==> src/rtl/toy_pack.sv <==
// Shared types and sizing for the in-order instruction fetch reorder buffer.
package toy_pack;

    localparam int unsigned ICACHE_REQ_TXNID_WIDTH     = 4;
    localparam int unsigned ICACHE_UPSTREAM_DATA_WIDTH = 64;
    localparam int unsigned REQ_ADDR_WIDTH             = 32;
    localparam int unsigned UPSTREAM_OPCODE_WIDTH      = 4;

    // Must be a power of two and fit in the txnid space.
    localparam int unsigned FETCH_ROB_DEPTH     = 8;
    localparam int unsigned FETCH_ROB_PTR_WIDTH = $clog2(FETCH_ROB_DEPTH);

    localparam logic [UPSTREAM_OPCODE_WIDTH-1:0] UPSTREAM_OPCODE = 4'h4;

    typedef logic [REQ_ADDR_WIDTH-1:0] req_addr_t;

    // Request payload towards the icache rxreq channel.
    typedef struct packed {
        req_addr_t                         addr;
        logic [ICACHE_REQ_TXNID_WIDTH-1:0] txnid;
        logic [UPSTREAM_OPCODE_WIDTH-1:0]  opcode;
    } pc_req_t;

    // Payload held per rob slot; control flags live in separate vectors.
    typedef struct packed {
        req_addr_t                             addr;
        logic [ICACHE_UPSTREAM_DATA_WIDTH-1:0] data;
    } rob_entry_t;

    // Pointer with one extra wrap bit above the slot index.
    typedef logic [FETCH_ROB_PTR_WIDTH:0] rob_ptr_t;

endpackage

==> src/rtl/icache_fetch_rob.sv <==
// Fetch reorder buffer: tags icache requests with the rob slot index, accepts
// out-of-order line returns and hands lines to decode in request order.
// Flush turns in-flight slots into zombies whose late returns are swallowed.
module icache_fetch_rob
    import toy_pack::*;
(
    input  logic                                  clk,
    input  logic                                  rst_n,
    input  logic                                  flush,
    input  logic                                  fetch_req_vld,
    output logic                                  fetch_req_rdy,
    input  req_addr_t                             fetch_req_addr,
    output logic                                  icache_req_vld,
    input  logic                                  icache_req_rdy,
    output pc_req_t                               icache_req_pld,
    input  logic                                  icache_rsp_vld,
    input  logic [ICACHE_UPSTREAM_DATA_WIDTH-1:0] icache_rsp_data,
    input  logic [ICACHE_REQ_TXNID_WIDTH-1:0]     icache_rsp_txnid,
    output logic                                  fetch_rsp_vld,
    input  logic                                  fetch_rsp_rdy,
    output logic [ICACHE_UPSTREAM_DATA_WIDTH-1:0] fetch_rsp_data,
    output req_addr_t                             fetch_rsp_addr,
    output logic [FETCH_ROB_PTR_WIDTH:0]          rob_cnt,
    output logic                                  rsp_err
);

    localparam int unsigned DEPTH = FETCH_ROB_DEPTH;
    localparam int unsigned PTR_W = FETCH_ROB_PTR_WIDTH;
    localparam int unsigned TID_W = ICACHE_REQ_TXNID_WIDTH;

    if ((DEPTH & (DEPTH - 1)) != 0 || DEPTH > (1 << TID_W)) begin : g_depth_chk
        $error("FETCH_ROB_DEPTH must be a power of two within the txnid space");
    end

    rob_ptr_t         r_head;
    rob_ptr_t         r_tail;
    logic [DEPTH-1:0] r_alloc;
    logic [DEPTH-1:0] r_done;
    logic [DEPTH-1:0] r_zombie;
    logic             r_rsp_err;
    rob_entry_t       r_entry [DEPTH];

    logic [PTR_W-1:0] w_head_idx;
    logic [PTR_W-1:0] w_tail_idx;
    logic [PTR_W-1:0] w_rsp_idx;
    logic             w_full;
    logic             w_tail_free;
    logic             w_fire;
    logic             w_drain;
    logic             w_rsp_in_range;
    logic             w_rsp_hit;
    logic             w_rsp_zombie;
    logic             w_rsp_bad;
    logic [DEPTH-1:0] w_alloc_nxt;
    logic [DEPTH-1:0] w_done_nxt;
    logic [DEPTH-1:0] w_zombie_nxt;
    logic             w_rsp_err_nxt;

    assign w_head_idx = r_head[PTR_W-1:0];
    assign w_tail_idx = r_tail[PTR_W-1:0];
    assign rob_cnt    = r_tail - r_head;
    assign w_full     = (rob_cnt == (PTR_W+1)'(DEPTH));

    // Tail slot can take a new fetch: not full, not awaiting a zombie return, not flushing.
    assign w_tail_free    = rst_n && !w_full && !r_zombie[w_tail_idx] && !flush;
    assign fetch_req_rdy  = icache_req_rdy && w_tail_free;
    assign icache_req_vld = fetch_req_vld && w_tail_free;
    assign w_fire         = fetch_req_vld && fetch_req_rdy;
    assign icache_req_pld = pc_req_t'{addr:   fetch_req_addr,
                                      txnid:  TID_W'(w_tail_idx),
                                      opcode: UPSTREAM_OPCODE};

    // Output only from registered slot state; a return is visible the cycle after it lands.
    assign fetch_rsp_vld  = r_alloc[w_head_idx] && r_done[w_head_idx] && !flush;
    assign fetch_rsp_data = r_entry[w_head_idx].data;
    assign fetch_rsp_addr = r_entry[w_head_idx].addr;
    assign w_drain        = fetch_rsp_vld && fetch_rsp_rdy;
    assign rsp_err        = r_rsp_err;

    // Classify the incoming icache return against the slot it names.
    assign w_rsp_in_range = ((TID_W+1)'(icache_rsp_txnid) < (TID_W+1)'(DEPTH));
    assign w_rsp_idx      = icache_rsp_txnid[PTR_W-1:0];
    assign w_rsp_hit      = icache_rsp_vld && w_rsp_in_range &&
                            r_alloc[w_rsp_idx] && !r_done[w_rsp_idx];
    assign w_rsp_zombie   = icache_rsp_vld && w_rsp_in_range && r_zombie[w_rsp_idx];
    assign w_rsp_bad      = icache_rsp_vld && !w_rsp_hit && !w_rsp_zombie;

    // Next-state of the per-slot flags: return, drain and alloc combine; flush overrides.
    always_comb begin
        w_alloc_nxt   = r_alloc;
        w_done_nxt    = r_done;
        w_zombie_nxt  = r_zombie;
        w_rsp_err_nxt = r_rsp_err || w_rsp_bad;
        if (w_rsp_zombie) begin
            w_zombie_nxt[w_rsp_idx] = 1'b0;
        end
        if (flush) begin
            // In-flight slots go zombie unless their line is landing right now.
            for (int i = 0; i < int'(DEPTH); i++) begin
                if (r_alloc[i] && !r_done[i] && !(w_rsp_hit && w_rsp_idx == PTR_W'(i))) begin
                    w_zombie_nxt[i] = 1'b1;
                end
            end
            w_alloc_nxt = '0;
            w_done_nxt  = '0;
        end else begin
            if (w_rsp_hit) begin
                w_done_nxt[w_rsp_idx] = 1'b1;
            end
            if (w_drain) begin
                w_alloc_nxt[w_head_idx] = 1'b0;
                w_done_nxt[w_head_idx]  = 1'b0;
            end
            if (w_fire) begin
                w_alloc_nxt[w_tail_idx] = 1'b1;
                w_done_nxt[w_tail_idx]  = 1'b0;
            end
        end
    end

    // Pointer and flag registers; flush snaps head onto tail.
    always_ff @(posedge clk or negedge rst_n) begin
        if (!rst_n) begin
            r_head    <= '0;
            r_tail    <= '0;
            r_alloc   <= '0;
            r_done    <= '0;
            r_zombie  <= '0;
            r_rsp_err <= 1'b0;
        end else begin
            r_tail    <= r_tail + (PTR_W+1)'(w_fire);
            r_head    <= flush ? r_tail : r_head + (PTR_W+1)'(w_drain);
            r_alloc   <= w_alloc_nxt;
            r_done    <= w_done_nxt;
            r_zombie  <= w_zombie_nxt;
            r_rsp_err <= w_rsp_err_nxt;
        end
    end

    // Payload flops, deliberately unreset: address on alloc, line data on a live return.
    always_ff @(posedge clk) begin
        if (w_fire) begin
            r_entry[w_tail_idx].addr <= fetch_req_addr;
        end
        if (w_rsp_hit && !flush) begin
            r_entry[w_rsp_idx].data <= icache_rsp_data;
        end
    end

endmodule

==> config.mk <==
export PLATFORM = asap7
export DESIGN_NAME = icache_fetch_rob
export DESIGN_NICKNAME = d
export VERILOG_FILES = /design/src/rtl/toy_pack.sv /design/src/rtl/icache_fetch_rob.sv
export SDC_FILE = /design/constraint.sdc
export NUM_CORES = 1
export LEC_CHECK = 0
export CAP_MARGIN = 20
export CORE_AREA = 2 2 39.1 39.3
export CORNER = BC
export DETAILED_ROUTE_END_ITERATION = 8
export DIE_AREA = 0 0 41.1 41.3
export DONT_BUFFER_PORTS = 1
export PLACE_DENSITY = 0.57
export SYNTH_ARGS = -nofsm -noshare
export SYNTH_HDL_FRONTEND = slang
export SYNTH_SLANG_ARGS = --single-unit
==> constraint.sdc <==
# times in ps, capacitances in fF
create_clock -name clk -period 725 [get_ports clk]
set_input_delay 36.25 -clock clk [delete_from_list [all_inputs] [get_ports clk]]
set_output_delay 36.25 -clock clk [all_outputs]
set_load 2 [all_outputs]
== Yosys cells after proc, flatten, opt, wreduce, memory -nomap -nowiden ==
Memory sizes are Yosys's and may differ from the RTL's.
Index checks and enable logic that the tools add are counted.
Word-level totals
  memory bits (writable): 768
  register bits: 33
  output and inout port bits: 144
  logic and storage cells: 144
  memories: 1
Cells by class
  multiplexer cells: 43
  add/subtract/negate cells: 3
  reduce and logical (&&, ||, !) cells: 67
  equality and inequality tests: 8
  order comparisons: 7
  bitwise operators: 9
Memory list
  r_entry: words 8, bits a word 96, read ports 1, clocked after Yosys merged registers in 0, wr ports 2, RTL line icache_fetch_rob.sv:41  | rob_entry_t r_entry [DEPTH];
Operator list (number)
  $mux W8: 12
  $logic_and A1 B1 Y1: 43
  $and A8 B8 Y8: 4
  $not A8 Y8: 3
  $logic_not A1 Y1: 22
  $mux W1: 21
  $bmux W1 S3: 6
  $or A8 B8 Y8: 2
  $eq A3 B3 Y1 const B: 4
  $lt A3 B4 Y1 const B: 3
  $demux W1 S3: 3
  $ge A3 B1 Y1 const B: 3
  $add A4 B1 Y4: 2
  $eq A3 B2 Y1 const B: 2
  $eq A4 B4 Y1 const B: 1
  $lt A4 B4 Y1 const B: 1
  $mux W4: 1
  $sub A4 B4 Y4: 1
  $eq A3 B1 Y1 const B: 1
  $logic_not A3 Y1: 1
  $logic_or A1 B1 Y1: 1

== Logic depth before layout (Yosys ltp) ==
Gate-level depths: netlist of the first run.
  depth after elaboration: 13
  depth in mapped cells: 17
  gate-level depth less buffers: 10

== Least setup slack after synthesis of the first run ==
Ideal clock, no wire load.
  path type: register to register
  start: reg r_head[0]
  end: mem r_entry[1][86] (netlist bit)
  buffers on the path: 7
  path slack: 347.9 ps
  required time: 710.0 ps
  data arrival time: 362.0 ps
  stages on the path, launching flop included: 18
  path through: DFFASRHQNx1 BUFx6f INVx2 BUFx2 BUFx2 BUFx2 NAND2x1 FAx1 XNOR2x1 XNOR2x2 AND4x1 NAND2x1 AND3x1 BUFx6f BUFx12f BUFx12f AND3x1 AO21x2
RTL lines
  start: declaration: RTL line icache_fetch_rob.sv:35  | rob_ptr_t r_head;
  start signal: assignment: RTL line icache_fetch_rob.sv:132  | r_head <= flush ? r_tail : r_head + (PTR_W+1)'(w_drain);
  end: declaration: RTL line icache_fetch_rob.sv:41

== Worst setup path in the final report of the first run ==
  start: reg r_head[0]
  end: out fetch_rsp_data[46]
On the way
  longest elaborated chain between the ends: 1
RTL lines
  $mem_v2 Z8 W96
  end: declaration: RTL line icache_fetch_rob.sv:21  | output logic [ICACHE_UPSTREAM_DATA_WIDTH-1:0] fetch_rsp_data,
No other way between the ends.

==> results of run 1 <==
[synthesized netlist by cell type (8+ instances only)]
cell type and n:
INVx1_ASAP7_75t_R 378, BUFx2_ASAP7_75t_R 323, DFFASRHQNx1_ASAP7_75t_R 33, BUFx3_ASAP7_75t_R 40
OR4x1_ASAP7_75t_R 9, BUFx6f_ASAP7_75t_R 14, NOR2x1_ASAP7_75t_R 449, NOR3x1_ASAP7_75t_R 13
DFFHQNx1_ASAP7_75t_R 768, AND3x1_ASAP7_75t_R 79, AO21x1_ASAP7_75t_R 765, XNOR2x2_ASAP7_75t_R 10
OA21x2_ASAP7_75t_R 242, OR3x1_ASAP7_75t_R 177, AO21x2_ASAP7_75t_R 11, OAI21x1_ASAP7_75t_R 72
OR2x2_ASAP7_75t_R 71, AO32x1_ASAP7_75t_R 8, AND2x2_ASAP7_75t_R 166, OA211x2_ASAP7_75t_R 299
NAND2x1_ASAP7_75t_R 389
[where the power goes]
part / switching (mW) / leakage, nW / internal, mW
Combinational: 1.30 / 270 / 1.30
Sequential: 0.155 / 111 / 2.12
Clock: 0.612 / 18.0 / 0.688
Total: 2.06 / 399 / 4.11
[registers in the layout, indices dropped and copies added, names as in the netlist]
| signal | cells |
|---|---|
| rsp_err | 1 |
| r_entry | 768 |
| r_alloc | 8 |
| r_done | 8 |
| r_tail | 4 |
| r_head | 4 |
| r_zombie | 8 |
[worst max-delay path by stage]
| stage | end | slack (ps) | cells past startpoint |
|---|---|---|---|
| finish | fetch_rsp_data[46] | 190 | 6 |
| global placement | r_entry[1][89] | 287 | 9 |
| detailed placement | r_alloc[5] | 275 | 9 |
| global route | fetch_rsp_data[46] | 193 | 6 |
| CTS | fetch_rsp_data[57] | 232 | 7 |
| floorplan | r_entry[1][86] | 348 | 17 |
[kinds of logic after synthesis]
logic type | count (synthesis)
AO/OA/AOI/OAI | 1412
XOR/XNOR | 11
adder cells (fa/ha/maj) | 1
buffers and inverters | 768
flip-flops | 801
other | 2
AND/OR/NAND/NOR | 1368
[final cells by class]
type	count	area share, %
tap	343	1.68
inverter	386	2.86
clock buffer	69	2.96
tie	38	0.279
clock inverter	9	0.152
timing repair buffer	626	8.03
sequential	801	39.7
multi-input combinational	2792	44.3
[layer usage]
metal,vias to the layer above,part of all wire (%)
M1,15000,-
M2,21200,42
M3,1575,48
M4,265,7.5
M5,2,2.3
M6,0,0
M7,-,0
[placed cells by master (no fill, tap or decap), types with 3 or more instances in the layout]
| cell | synthesis | routed |
|---|---|---|
| INVx3_ASAP7_75t_R | 1 | 9 |
| AND4x1_ASAP7_75t_R | 3 | 3 |
| AO21x1_ASAP7_75t_R | 765 | 763 |
| AO32x1_ASAP7_75t_R | 8 | 8 |
| TIEHIx1_ASAP7_75t_R | 1 | 34 |
| OR3x1_ASAP7_75t_R | 177 | 175 |
| OR2x2_ASAP7_75t_R | 71 | 71 |
| BUFx6f_ASAP7_75t_R | 14 | 16 |
| NOR3x2_ASAP7_75t_R | 1 | 8 |
| NAND2x1_ASAP7_75t_R | 389 | 389 |
| AOI21x1_ASAP7_75t_R | 5 | 5 |
| OR4x1_ASAP7_75t_R | 9 | 9 |
| XNOR2x2_ASAP7_75t_R | 10 | 10 |
| TIELOx1_ASAP7_75t_R | 1 | 4 |
| NOR2x1_ASAP7_75t_R | 449 | 449 |
| BUFx3_ASAP7_75t_R | 40 | 20 |
| INVx1_ASAP7_75t_R | 378 | 378 |
| AO21x2_ASAP7_75t_R | 11 | 13 |
| AND3x1_ASAP7_75t_R | 79 | 78 |
| BUFx8_ASAP7_75t_R | 0 | 5 |
| AND2x2_ASAP7_75t_R | 166 | 166 |
| OA21x2_ASAP7_75t_R | 242 | 242 |
| BUFx12_ASAP7_75t_R | 0 | 3 |
| NOR3x1_ASAP7_75t_R | 13 | 6 |
| OAI21x1_ASAP7_75t_R | 72 | 72 |
| BUFx2_ASAP7_75t_R | 323 | 598 |
| DFFHQNx1_ASAP7_75t_R | 768 | 768 |
| INVx8_ASAP7_75t_R | 0 | 3 |
| DFFASRHQNx1_ASAP7_75t_R | 33 | 33 |
| BUFx24_ASAP7_75t_R | 0 | 4 |
| BUFx4f_ASAP7_75t_R | 2 | 5 |
| BUFx16f_ASAP7_75t_R | 0 | 41 |
| OA211x2_ASAP7_75t_R | 299 | 299 |
| INVx2_ASAP7_75t_R | 7 | 4 |
[worst min-delay path: cells and delay by family]
family / cells / cell delay (ps)
buf+inv: 4 / 78
[what timing repair did]
action,CTS,global route
endpoints found under the setup margin,0,0
setup buffers,0,0
hold buffers,588,0
endpoints found under the hold margin,830,0
[stage by stage]
step / utilization (%) / total power, mW / instance area, sq um / cells / worst slack, ps
CTS: 43.4 / 6.17 / 595 / 5059 / 232
global placement: 38.9 / 4.77 / 533 / 4393 / 287
floorplan: - / 4.53 / 548 / 4399 / 348
global route: 43.5 / 6.36 / 596 / 5064 / 193
detailed placement: 38.9 / 4.78 / 533 / 4393 / 275
finish: 43.5 / 6.18 / 596 / 5064 / 190
==> results.md, run 1 <==
Drt:
- After detailed routing, the wire length on M2 is between 5000 and 6000 microns.
- For this run, design rule violations remaining after detail routing come to 0.
- Once detail routing completed, the nets flagged for antenna violations numbered 0.
- The first-iteration detailed-routing DRC count is 796.
- The average detailed-routed wire length per instance is approximately 2.6 microns.
- The wire length on M4 is about 980 microns.
- The total number of vias is roughly 38000.
- The via-per-instance ratio is between 7 and 8.
- The number of detailed-route iterations in the first pass is 4.
- The routed design uses around 6300 microns of M3 wire.
- The sum of routed wire length over all layers is between 10000 and 15000 microns.

Critical path:
- The most critical setup path has its startpoint at r_head[0].
- The worst register-to-register path has a setup slack of 250 ps.
- On the critical path the largest part of the delay comes from buffers and inverters.
- STA classifies the critical path startpoint as a flip-flop.
- The worst register-to-register path ends at r_alloc[6].
- The worst register-to-register path has a depth of 9.
- The maximum net fanout on the critical path is ~120.
- The number of buffers and inverters on the critical path is 3.
- Data arrives at the worst endpoint at roughly 500 ps.
- The setup path with the least slack is of type reg2out.
- The critical register-to-register path startpoint is r_head[2].
- The critical path's most frequent cell is BUFx6f_ASAP7_75t_R.
- The data required time of the worst path is approximately 690 ps.
- The critical path's slowest cell is OA211x2_ASAP7_75t_R.
- STA classifies the critical path endpoint as a primary output.
- Walking the worst path, the cells encountered are BUFx3 -> BUFx6f -> BUFx6f -> OA211x2 -> AO21x1 -> OA21x2.
- The delay contributed by the slowest stage of the critical path is about 65 ps.

Logic synthesis:
- The fraction of synthesis flops using an asynchronous set or reset pin is between 4 and 5%.
- Synthesis produced a netlist whose cell count is about 4400.
- The number of distinct standard cells referenced by the synthesized netlist is between 40 and 50.
- The biggest area contributor in the post-synthesis netlist is DFFHQNx1_ASAP7_75t_R.
- Summing the areas of all xor and xnor instances in the mapped netlist gives less than 1% of the synthesized area.
- Summing every instance area after synthesis gives roughly 550 sq um.
- After synthesis, the cell types taking the most area are DFFHQNx1_ASAP7_75t_R 41%, AO21x1_ASAP7_75t_R 12%, NOR2x1_ASAP7_75t_R 7.2%.
- The most used flip-flop cell after synthesis is DFFHQNx1_ASAP7_75t_R.
- The number of storage elements in the synthesis netlist is 801.
- After synthesis, the largest area contributor takes up around 41% of total cell area.
- The simple-gate portion of the synthesized area is between 20% and 30%.
- The post-synthesis compound-gate area fraction is between 20% and 30%.
- Summing the areas of all fa, ha and maj instances in the mapped netlist gives 0.0373% of the synthesized area.
- The total number of yosys warnings is 1.
- After synthesis, the largest family of logic cells by area is compound AO/OA/AOI/OAI gates.
- The proportion of synthesized chip area in sequential cells is approximately 43%.
- The post-synthesis area per instance is 0.125 sq um.

Clocking:
- The clock reaches the later pin of the worst-skew pair after roughly 80 ps.
- The clock transition at the registers of the reported paths is 16 ps.
- The maximum clock insertion buffer count is 3.
- Counting every sink on the clock net gives 801.
- The post-cts gate resize count is 0.
- The clock tree from TritonCTS is built.
- The tree is rooted in a BUFx8_ASAP7_75t_R.
- The clock tree synthesis step divided the H-tree into 2 levels.
- The number of buffers inserted during clock tree synthesis is 44.

Global route:
- The first global-routing pass estimated approximately 19000 microns of wire.
- The M2 track demand over resource is 21.2%.
- In the global route stage, overall resource usage came out at roughly 8.9%.
- The total overflow left after global routing is 0.
- The via count of the first global-routing pass came to ~34000.
- The M4 capacity usage during global routing is approximately 2.1%.
- The largest net degree at the start of global routing is 136.
- In this run the most used layer during global routing was M2.
- The M3 usage in global routing is about 18%.

Timing:
- Setup violations remaining at the end of the flow were counted as 0.
- The final number of hold-violating endpoints is 0.
- The minimum period implied by the final worst setup slack is ~540 ps.
- The final setup skew is between 10 and 15 ps.
- The sum of negative setup slack is 0 ps.
- The final hold slack is around 7.2 ps.
- The share of the cycle needed by the critical path after routing is between 70% and 80%.
- For the pin with the worst max-slew slack, the measured transition is 339 ps.
- Setup repair after global routing left no endpoint under its margin.
- The count of pins over their slew limit is 77.
- Timing would allow up to about 1900 MHz.
- The worst slew margin relative to its limit is -5.81%.

Flow run:
- Max-cap violations in this run came to 0.

Die:
- The area of the die is approximately 0.0017 sq mm.
- The die outline width is around 40 microns.
- After floorplanning, the core was divided into 137 placement rows.
- The initial utilization of the core area, before any placement, comes to 39.9%.
- The number of I/O pins is 251.
- In this run the standard cell core region covers ~0.0014 sq mm.
- In this run the vertical extent of the chip is between 40 and 50 microns.

Min path:
- The min-delay analysis places its worst path in the category in2async.

Finish:
- After the last flow step, the layout net total stands at 4797.
- Registers take between 200 and 250 sq um.
- The repair_antennas step left the layout with diodes totalling 0.
- The filler cells instantiated in the layout total between 7000 and 8000.
- In the final layout, the share of cells above drive strength 1 is between 30% and 40%.
- The synthesis-to-finish area growth is 8.94%.
- The combined area of the multi-input logic cells is ~260 sq um.

Status:
- The checks that failed: slew limit.
- The run finished, with violations left.

Power:
- The cell leakage power is about 400 nW.
- In this run the power density over the cells is about 10000 mW/mm^2.
- The worst-case IR drop observed on VDD is between 6 and 7 mV.

Placement:
- The placer's final routability congestion estimate is between 0.5 and 0.6.
- Detailed placement finished with a half-perimeter wire length of approximately 7100 microns.
- The port buffer count is 0.
Power figures use the tool's default switching activity.
==> run 2, diff against run 1 <==
==> constraint.sdc (replaced) <==
# times in ps, capacitances in fF
create_clock -name clk -period 560 [get_ports clk]
set_input_delay 28 -clock clk [delete_from_list [all_inputs] [get_ports clk]]
set_output_delay 28 -clock clk [all_outputs]
set_load 2 [all_outputs]
==> results.md, run 2 (same netlist as run 1, synthesis figures left out) <==
Status:
- The run finished, with violations left.
- The final reports fail on slew limit.

Clocking:
- The maximum clock insertion buffer count came to 3 (unchanged).
- The post-cts gate resize count is 0 (unchanged).
- The clock latency on the worst-skew pair came to 82 ps (+2 ps).
- The post-CTS setup buffer count is 0 (unchanged).
- The number of clock sinks is 801 (unchanged).
- The count of H-tree levels built during CTS is 2 (unchanged).
- The total of hold buffers inserted after clock tree synthesis is 692 (+18%).
- TritonCTS built the clock tree.
- The clock transition at the registers of the reported paths is 15 ps (about the same).
- In this run the clock root is driven by a BUFx8_ASAP7_75t_R.
- The number of buffers inserted during clock tree synthesis is 45 (+2.3%).

Placement:
- The placer's final routability congestion estimate is 0.555 (-0.11%).
- The worst slack after detailed placement came to 140 ps (-134 ps).
- The standard cell area after detailed placement came to 536 sq um (+0.53%).
- The post-DP HPWL came to 7400 microns (+4.7%).
- The port buffer count is 0 (unchanged).

Timing:
- The sum of negative setup slack is 0 ps (unchanged).
- The share of the cycle needed by the critical path after routing is 94.3%.
- The final hold slack came to 4.69 ps (-2.51 ps).
- The final setup skew is 10.3 ps (-0.854 ps).
- The minimum period implied by the final worst setup slack is roughly 530 ps.
- The worst slew margin relative to its limit is -15.1% (-9.3 points).
- The final number of hold-violating endpoints is 0 (unchanged).
- The count of pins over their slew limit was 47 (-39%).
- The final setup slack of the worst path is 32.0 ps (-158 ps).
- The maximum frequency from static timing analysis is ~1900 MHz.
- Setup repair after global routing left no endpoint under its margin.
- The count of final setup violators is 0 (unchanged).
- The transition at the pin with the smallest max-transition slack is 368 ps (+29.6 ps).

Drt:
- The via-per-instance ratio is 7.45 (-0.85%).
- The average detailed-routed wire length per instance is 2.55 microns (-1.0%).
- The wire length on M4 came to 1040 microns (+5.4%).
- The sum of routed wire length over all layers is 13300 microns (+1.6%).
- The first-iteration detailed-routing DRC count came to 960 (+21%).
- The total number of vias is 38700 (+1.7%).
- The detailed-routed wire length on M3 is 6410 microns (+2.0%).
- The post-route DRC violation count was 0 (unchanged).
- The number of routed nets with antenna violations is 0 (unchanged).
- The wire length the detailed router placed on M2 is 5510 microns (+0.16%).
- The number of detailed-route iterations in the first pass is 4 (unchanged).

Finish:
- The number of fill cells is 6996 (-0.16%).
- The library cell used most frequently in the layout, excluding fill and tap cells, is DFFHQNx1_ASAP7_75t_R.
- The area growth from synthesis to layout is 11.1%.
- The register with the most flip-flops in the final layout is r_entry.
- The flip-flop count of the largest register after layout is 768 (unchanged).
- The number of antenna diodes is 0 (unchanged).
- The final design instance area without fill is 607 sq um (+2.0%).
- The library cells used most frequently in the layout, excluding fill and tap cells, are 768 x DFFHQNx1_ASAP7_75t_R, 763 x AO21x1_ASAP7_75t_R, 696 x BUFx2_ASAP7_75t_R, 449 x NOR2x1_ASAP7_75t_R, 389 x NAND2x1_ASAP7_75t_R.
- The layout net count is 4925 (+2.7%).
- The fraction of final layout cells with drive strength greater than 1 is 34.4% (+1.8 points).

Critical path:
- The data required time of the worst path is 532 ps (-157 ps).
- In this design, the critical path's most frequently occurring cell is BUFx6f_ASAP7_75t_R.
- The critical path is of the reg2out type.
- The register-to-register path setup slack was 132 ps (-118 ps).
- The number of buffer and inverter instances along the worst setup path came to 3 (unchanged).
- The largest delay contributor family on the critical path is buffers and inverters.
- STA classifies the critical path startpoint as a flip-flop.
- The delay contributed by the slowest stage of the critical path is 58 ps (-6 ps).
- On the critical path, the stage with the largest delay is an instance of BUFx3_ASAP7_75t_R.
- The logic depth of the worst setup path including buffers is 7 (+1).
- The signal on the critical path passes through BUFx6f -> BUFx6f -> BUFx3 -> NAND2x1 -> OA211x2 -> AO21x1 -> OA21x2.
- The maximum net fanout on the critical path is 110 (-11%).
- The sort of element at the end of the critical path is a primary output.
- The worst reg-to-reg path cell count is 9 (unchanged).
- The data arrival at the endpoint of the critical path came to 500 ps (about the same).

Global route:
- The via count of the first global-routing pass was 35000 (+3.5%).
- The largest net degree at the start of global routing was 116 (-15%).
- The total global routing track utilization is 9.08% (+0.18 points).
- The global-route wire length before repair was 19800 microns (+2.1%).
- The sum of overflow across all layers after global routing came to 0 (unchanged).

Die:
- The height of the chip is 41.3 microns (unchanged).
- The total core area is 0.00137 sq mm (unchanged).
- The number of placement rows is 137 (unchanged).
- The die outline width is 41.1 microns (unchanged).
- The initial standard-cell utilization of the core was 39.9% (unchanged).
- The number of I/O pins is 251 (unchanged).
- The area of the die is 0.00170 sq mm (unchanged).

Power:
- The maximum VDD drop came to 4.77 mV (-25%).
- The total design power is 8.08 mW (+31%).
- The power density over the cells is 13300 mW/mm^2 (+28%).
- The cell leakage power is 407 nW (+2.1%).

Flow run:
- The max-capacitance violation count was 0 (unchanged).

Min path:
- The worst hold path belongs to the class in2async.
==> run 2: cell types whose count changed in the layout (fill, tap and decap cells not counted), sizes merged <==
| cell | delta |
|---|---|
| BUF | +125 |
| CKINVDC | +5 |
| INV | +2 |
==> run 2: cell type report <==
cell class,count,area (sq um),share of cell area (%)
tie cells,38,1.66,0.274
well taps,343,10.0,1.65
multi-input cells,2792,264,43.5
inverters,386,17.1,2.81
repair buffers,753,57.0,9.38
flip-flops and latches,801,236,38.9
clock inverters,16,2.71,0.446
clock buffers,67,18.4,3.04
==> run 2: path summary, 6_finish.rpt <==
path	endpoint	start
max	fetch_rsp_addr[0]	r_head[0]
min	r_tail[2]	rst_n
max reg2reg	r_entry[1][80]	r_tail[1]
min reg2reg	r_alloc[5]	r_alloc[5]
max in group asynchronous	r_done[6]	rst_n
min in group clk	r_entry[6][4]	icache_rsp_data[4]
==> run 2: where the power goes <==
group	total [mW]	switching [mW]	leakage, nW	internal [mW]
clock	1.78	0.829	19.7	0.953
sequential	2.95	0.204	111	2.75
combinational	3.35	1.69	277	1.66
total	8.08	2.72	407	5.36
==> run 2: per-layer routing <==
metal  GRT usage (%)  part of all wire [%]  vias up
M1                 -                     -    15300
M2              21.5                    42    21600
M3              18.8                    48     1622
M4              2.30                   7.8      261
M5              1.42                   2.4        0
M6                 0                     0        0
M7                 0                     0        -
==> run 2: per-stage QoR <==
stage	util [%]	cells
after CTS	44.3	5196
after floorplan	-	4399
final	44.3	5196
after global routing	44.3	5196
after detailed placement	39.1	4421
after global placement	39.1	4421
==> run 2: worst register-to-register path: stages, from the launching register on <==
cell,delay (ps)
DFFASRHQNx1_ASAP7_75t_R,75
INVx2_ASAP7_75t_R,35
FAx1_ASAP7_75t_R,29
XNOR2x1_ASAP7_75t_R,24
XNOR2x2_ASAP7_75t_R,27
INVx2_ASAP7_75t_R,11
OR4x2_ASAP7_75t_R,42
AND3x2_ASAP7_75t_R,45
NAND2x2_ASAP7_75t_R,93
AO21x2_ASAP7_75t_R,38
==> run 3, diff against run 2 <==
--- a/config.mk
+++ b/config.mk
@@ -5,13 +5,13 @@
 export SDC_FILE = /design/constraint.sdc
 export NUM_CORES = 1
 export LEC_CHECK = 0
+export ABC_AREA = 1
 export CAP_MARGIN = 20
-export CORE_AREA = 2 2 39.1 39.3
+export CORE_AREA = 2 2 40.3 40.5
 export CORNER = BC
 export DETAILED_ROUTE_END_ITERATION = 8
-export DIE_AREA = 0 0 41.1 41.3
+export DIE_AREA = 0 0 42.3 42.5
 export DONT_BUFFER_PORTS = 1
-export PLACE_DENSITY = 0.57
 export SYNTH_ARGS = -nofsm -noshare
 export SYNTH_HDL_FRONTEND = slang
 export SYNTH_SLANG_ARGS = --single-unit
==> results.md, run 3 <==
Logic synthesis:
- Yosys attributes the largest share of cell area to DFFHQNx1_ASAP7_75t_R 39%, OA21x2_ASAP7_75t_R 14%, OAI21x1_ASAP7_75t_R 12%.
- The total number of yosys warnings is 1 (unchanged).
- In the synthesized netlist, the cells that appear most often are 925 x INVx1_ASAP7_75t_R, 775 x OA21x2_ASAP7_75t_R, 768 x DFFHQNx1_ASAP7_75t_R.
- The post-synthesis area per instance is 0.121 sq um (-3.6%).
- In the synthesized netlist the dominant register cell turns out to be DFFHQNx1_ASAP7_75t_R.
- The most common cell in the synthesized netlist is INVx1_ASAP7_75t_R.
- The number of distinct standard cells referenced by the synthesized netlist was 35 (-26%).
- The cell area after technology mapping is 581 sq um (+6.3%).
- Summed over all instances, the cell type with the most area after synthesis is DFFHQNx1_ASAP7_75t_R.
- The fraction of synthesis flops using an asynchronous set or reset pin is 4.12% (unchanged).
- The area share of the leading cell type in the synthesized netlist came to 38.5% (-2.4 points).
- The number of cells produced by synthesis was 4809 (+10%).
- The number of storage elements in the synthesis netlist is 801 (unchanged).
- The proportion of synthesized chip area in sequential cells is 40.7% (-2.5 points).

Die:
- The area of the die is 0.00180 sq mm (+5.9%).
- The number of I/O pins was 251 (unchanged).
- The total core area was 0.00147 sq mm (+7.0%).
- The initial standard-cell utilization of the core is 39.6% (-0.27 points).
- The number of placement rows is 142 (+3.6%).
- The height of the chip is 42.5 microns (+2.9%).
- The die outline width is 42.3 microns (+2.9%).

Timing:
- The count of final setup violators came to 0 (unchanged).
- The final setup skew was 8.45 ps (-1.85 ps).
- The sum of negative setup slack was 0 ps (unchanged).
- The final hold slack is 8.94 ps (+4.25 ps).
- The transition at the pin with the smallest max-transition slack is 450 ps (+82.2 ps).
- The maximum frequency from static timing analysis is 1830 MHz (-3.2%).
- The minimum period implied by the final worst setup slack is 545 ps (+17.5 ps).
- The final number of hold-violating endpoints is 0 (unchanged).
- Setup repair after global routing left no endpoint under its margin.
- The share of the cycle needed by the critical path after routing is 97.4% (+3.1 points).
- The count of pins over their slew limit is 72 (+53%).
- The worst slew margin relative to its limit is -40.8% (-26 points).

Min path:
- The depth of the worst hold-timing path is 6.
- The startpoint of the worst hold path is icache_rsp_data[10].
- The worst hold path belongs to the class in2reg.
- The worst min-delay path endpoint is r_entry[4][10].

Global route:
- The sum of overflow across all layers after global routing was 0 (unchanged).
- The global-route wire length before repair is 19700 microns (-0.64%).
- The total global routing track utilization is 8.42% (-0.66 points).
- The via count of the first global-routing pass was 36000 (+2.7%).
- The largest net degree at the start of global routing was 125 (+7.8%).

Critical path:
- The critical path is of the reg2out type.
- The worst register-to-register path ends at r_entry[0][76].
- The maximum net fanout on the critical path is 124 (+13%).
- The critical path goes through BUFx6f -> BUFx6f -> OA21x2 -> OA21x2 -> OR4x1.
- The worst setup path is captured at a primary output.
- The number of buffer and inverter instances along the worst setup path was 2 (-1).
- The register-to-register path setup slack is 135 ps (+3 ps).
- The data required time of the worst path is 532 ps (about the same).
- The worst reg-to-reg path cell count is 14 (+5).
- The worst setup path is launched from a flip-flop.
- The critical register-to-register path startpoint is r_head[0].
- The critical path's slowest cell is BUFx6f_ASAP7_75t_R.
- The data arrival at the endpoint of the critical path was 517 ps (+17 ps).
- The delay contributed by the slowest stage of the critical path was 83 ps (+24 ps).
- The largest delay contributor family on the critical path is buffers and inverters.

Drt:
- The total number of vias is 39400 (+1.9%).
- The post-route DRC violation count is 0 (unchanged).
- The number of routed nets with antenna violations came to 0 (unchanged).
- The average detailed-routed wire length per instance came to 2.27 microns (-11%).
- The number of detailed-route iterations in the first pass is 4 (unchanged).
- The sum of routed wire length over all layers is 12800 microns (-3.4%).
- The via-per-instance ratio was 6.96 (-6.5%).
- The first-iteration detailed-routing DRC count is 682 (-29%).

Finish:
- r_entry holds more flip-flops than any other register.
- Leaving out fill and tap cells, the most frequent cells in the layout are 924 x INVx1_ASAP7_75t_R, 775 x OA21x2_ASAP7_75t_R, 768 x DFFHQNx1_ASAP7_75t_R, 658 x BUFx2_ASAP7_75t_R, 639 x NAND2x1_ASAP7_75t_R.
- The number of antenna diodes was 0 (unchanged).
- The end-of-flow core utilization is 43.9% (-0.46 points).
- The final design instance area without fill is 643 sq um (+5.9%).
- The post-route non-filler standard cell count is 5662 (+9.0%).
- The fraction of final layout cells with drive strength greater than 1 is 30.9% (-3.5 points).
- Leaving out fill and tap cells, the most frequent cell in the layout is INVx1_ASAP7_75t_R.
- The layout net count is 5379 (+9.2%).
- Compared with the post-synthesis result, the final layout area differs by 10.7%.
- The flip-flop count of the largest register after layout is 768 (unchanged).

Placement:
- The port buffer count is 0 (unchanged).
- The standard cell area after detailed placement is 576 sq um (+7.5%).
- The number of cells in the design after placement is 4930 (+12%).
- The post-DP HPWL is 7950 microns (+7.3%).
- The placer's final routability congestion estimate is 0.550 (-0.87%).

Clocking:
- The tree is rooted in a BUFx8_ASAP7_75t_R.
- The clock transition at the registers of the reported paths is 15 ps (about the same).
- The count of H-tree levels built during CTS is 2 (unchanged).
- The post-CTS setup buffer count was 0 (unchanged).
- TritonCTS built the clock tree.
- The number of clock sinks came to 801 (unchanged).
- The total of hold buffers inserted after clock tree synthesis is 651 (-5.9%).
- The maximum clock insertion buffer count is 3 (unchanged).
- The number of buffers inserted during clock tree synthesis came to 44 (-2.2%).
- The clock latency on the worst-skew pair was 80 ps (-3 ps).
- The post-cts gate resize count was 0 (unchanged).

Power:
- The power density over the cells came to 11300 mW/mm^2 (-15%).
- The cell leakage power is 433 nW (+6.2%).
- The maximum VDD drop was 7.20 mV (+51%).

Status:
- The checks that failed: slew limit.
- The flow ran to the end, but the final reports show violations.

Flow run:
- The max-capacitance violation count came to 0 (unchanged).
run 3: worst max path at each step:
stage / cells after the start / start / endpoint / slack, ps
detailed placement: 13 / r_head[0] / r_entry[0][82] / 150
global route: 6 / r_head[0] / fetch_rsp_data[26] / 58
floorplan: 14 / r_tail[0] / r_entry[5][78] / 247
finish: 5 / r_head[0] / fetch_rsp_data[53] / 15
global placement: 13 / r_head[0] / r_entry[0][82] / 152
CTS: 6 / r_head[0] / fetch_rsp_data[37] / 79
run 3: per-layer routing:
| metal | vias up | global-route usage (%) | share of wire (%) | routed length [microns] |
|---|---|---|---|---|
| M7 | - | 0 | 0 | 0 |
| M6 | 0 | 0 | 0 | 0 |
| M5 | 0 | 1.25 | 2.2 | 279 |
| M4 | 218 | 2.10 | 7.2 | 927 |
| M3 | 1459 | 17.4 | 48 | 6220 |
| M2 | 21800 | 20.0 | 42 | 5400 |
| M1 | 16000 | - | - | - |
run 3: cell families (layout without fill, tap and decap cells):
kind of cell | count (synthesis) | after routing | share of synthesized area [%]
AO/OA/AOI/OAI | 1615 | 1615 | 29.6
buffers and inverters | 1289 | 1750 | 11.7
AND/OR/NAND/NOR | 1095 | 1095 | 17.9
flip-flops | 801 | 801 | 40.7
XOR/XNOR | 6 | 6 | 0.166
other | 2 | 38 | 0.0151
adder cells (fa/ha/maj) | 1 | 1 | 0.0351
run 3: power by group:
group | switching (mW) | internal, mW
clock network | 0.795 | 0.947
logic | 1.60 | 1.18
registers | 0.106 | 2.66
total | 2.50 | 4.78
run 3: stage by stage:
| step | worst slack [ps] | power [mW] |
|---|---|---|
| 4_1_cts | 78.9 | 7.32 |
| 3_5_place_dp | 150 | 5.50 |
| 6_report | 14.6 | 7.28 |
| 5_1_grt | 58.1 | 7.52 |
| 2_1_floorplan | 247 | 5.19 |
| 3_3_place_gp | 152 | 5.50 |
run 3: cell type report:
class,instances,area (sq um)
clock buffers,73,18.8
clock inverters,8,0.904
fillers,7313,823
inverters,930,40.9
multi-input cells,2717,278
flip-flops and latches,801,236
well taps,356,10.4
tie cells,38,1.66
repair buffers,739,56.3
run 3: worst register-to-register path, delay by kind of cell, from the launching register on:
| family | cells | stage delay [ps] |
|---|---|---|
| flip-flops | 1 | 60 |
| buffers and inverters | 4 | 118 |
| AO/OA/AOI/OAI | 3 | 31 |
| AND/OR/NAND/NOR | 6 | 168 |
| adder cells (fa/ha/maj) | 1 | 33 |
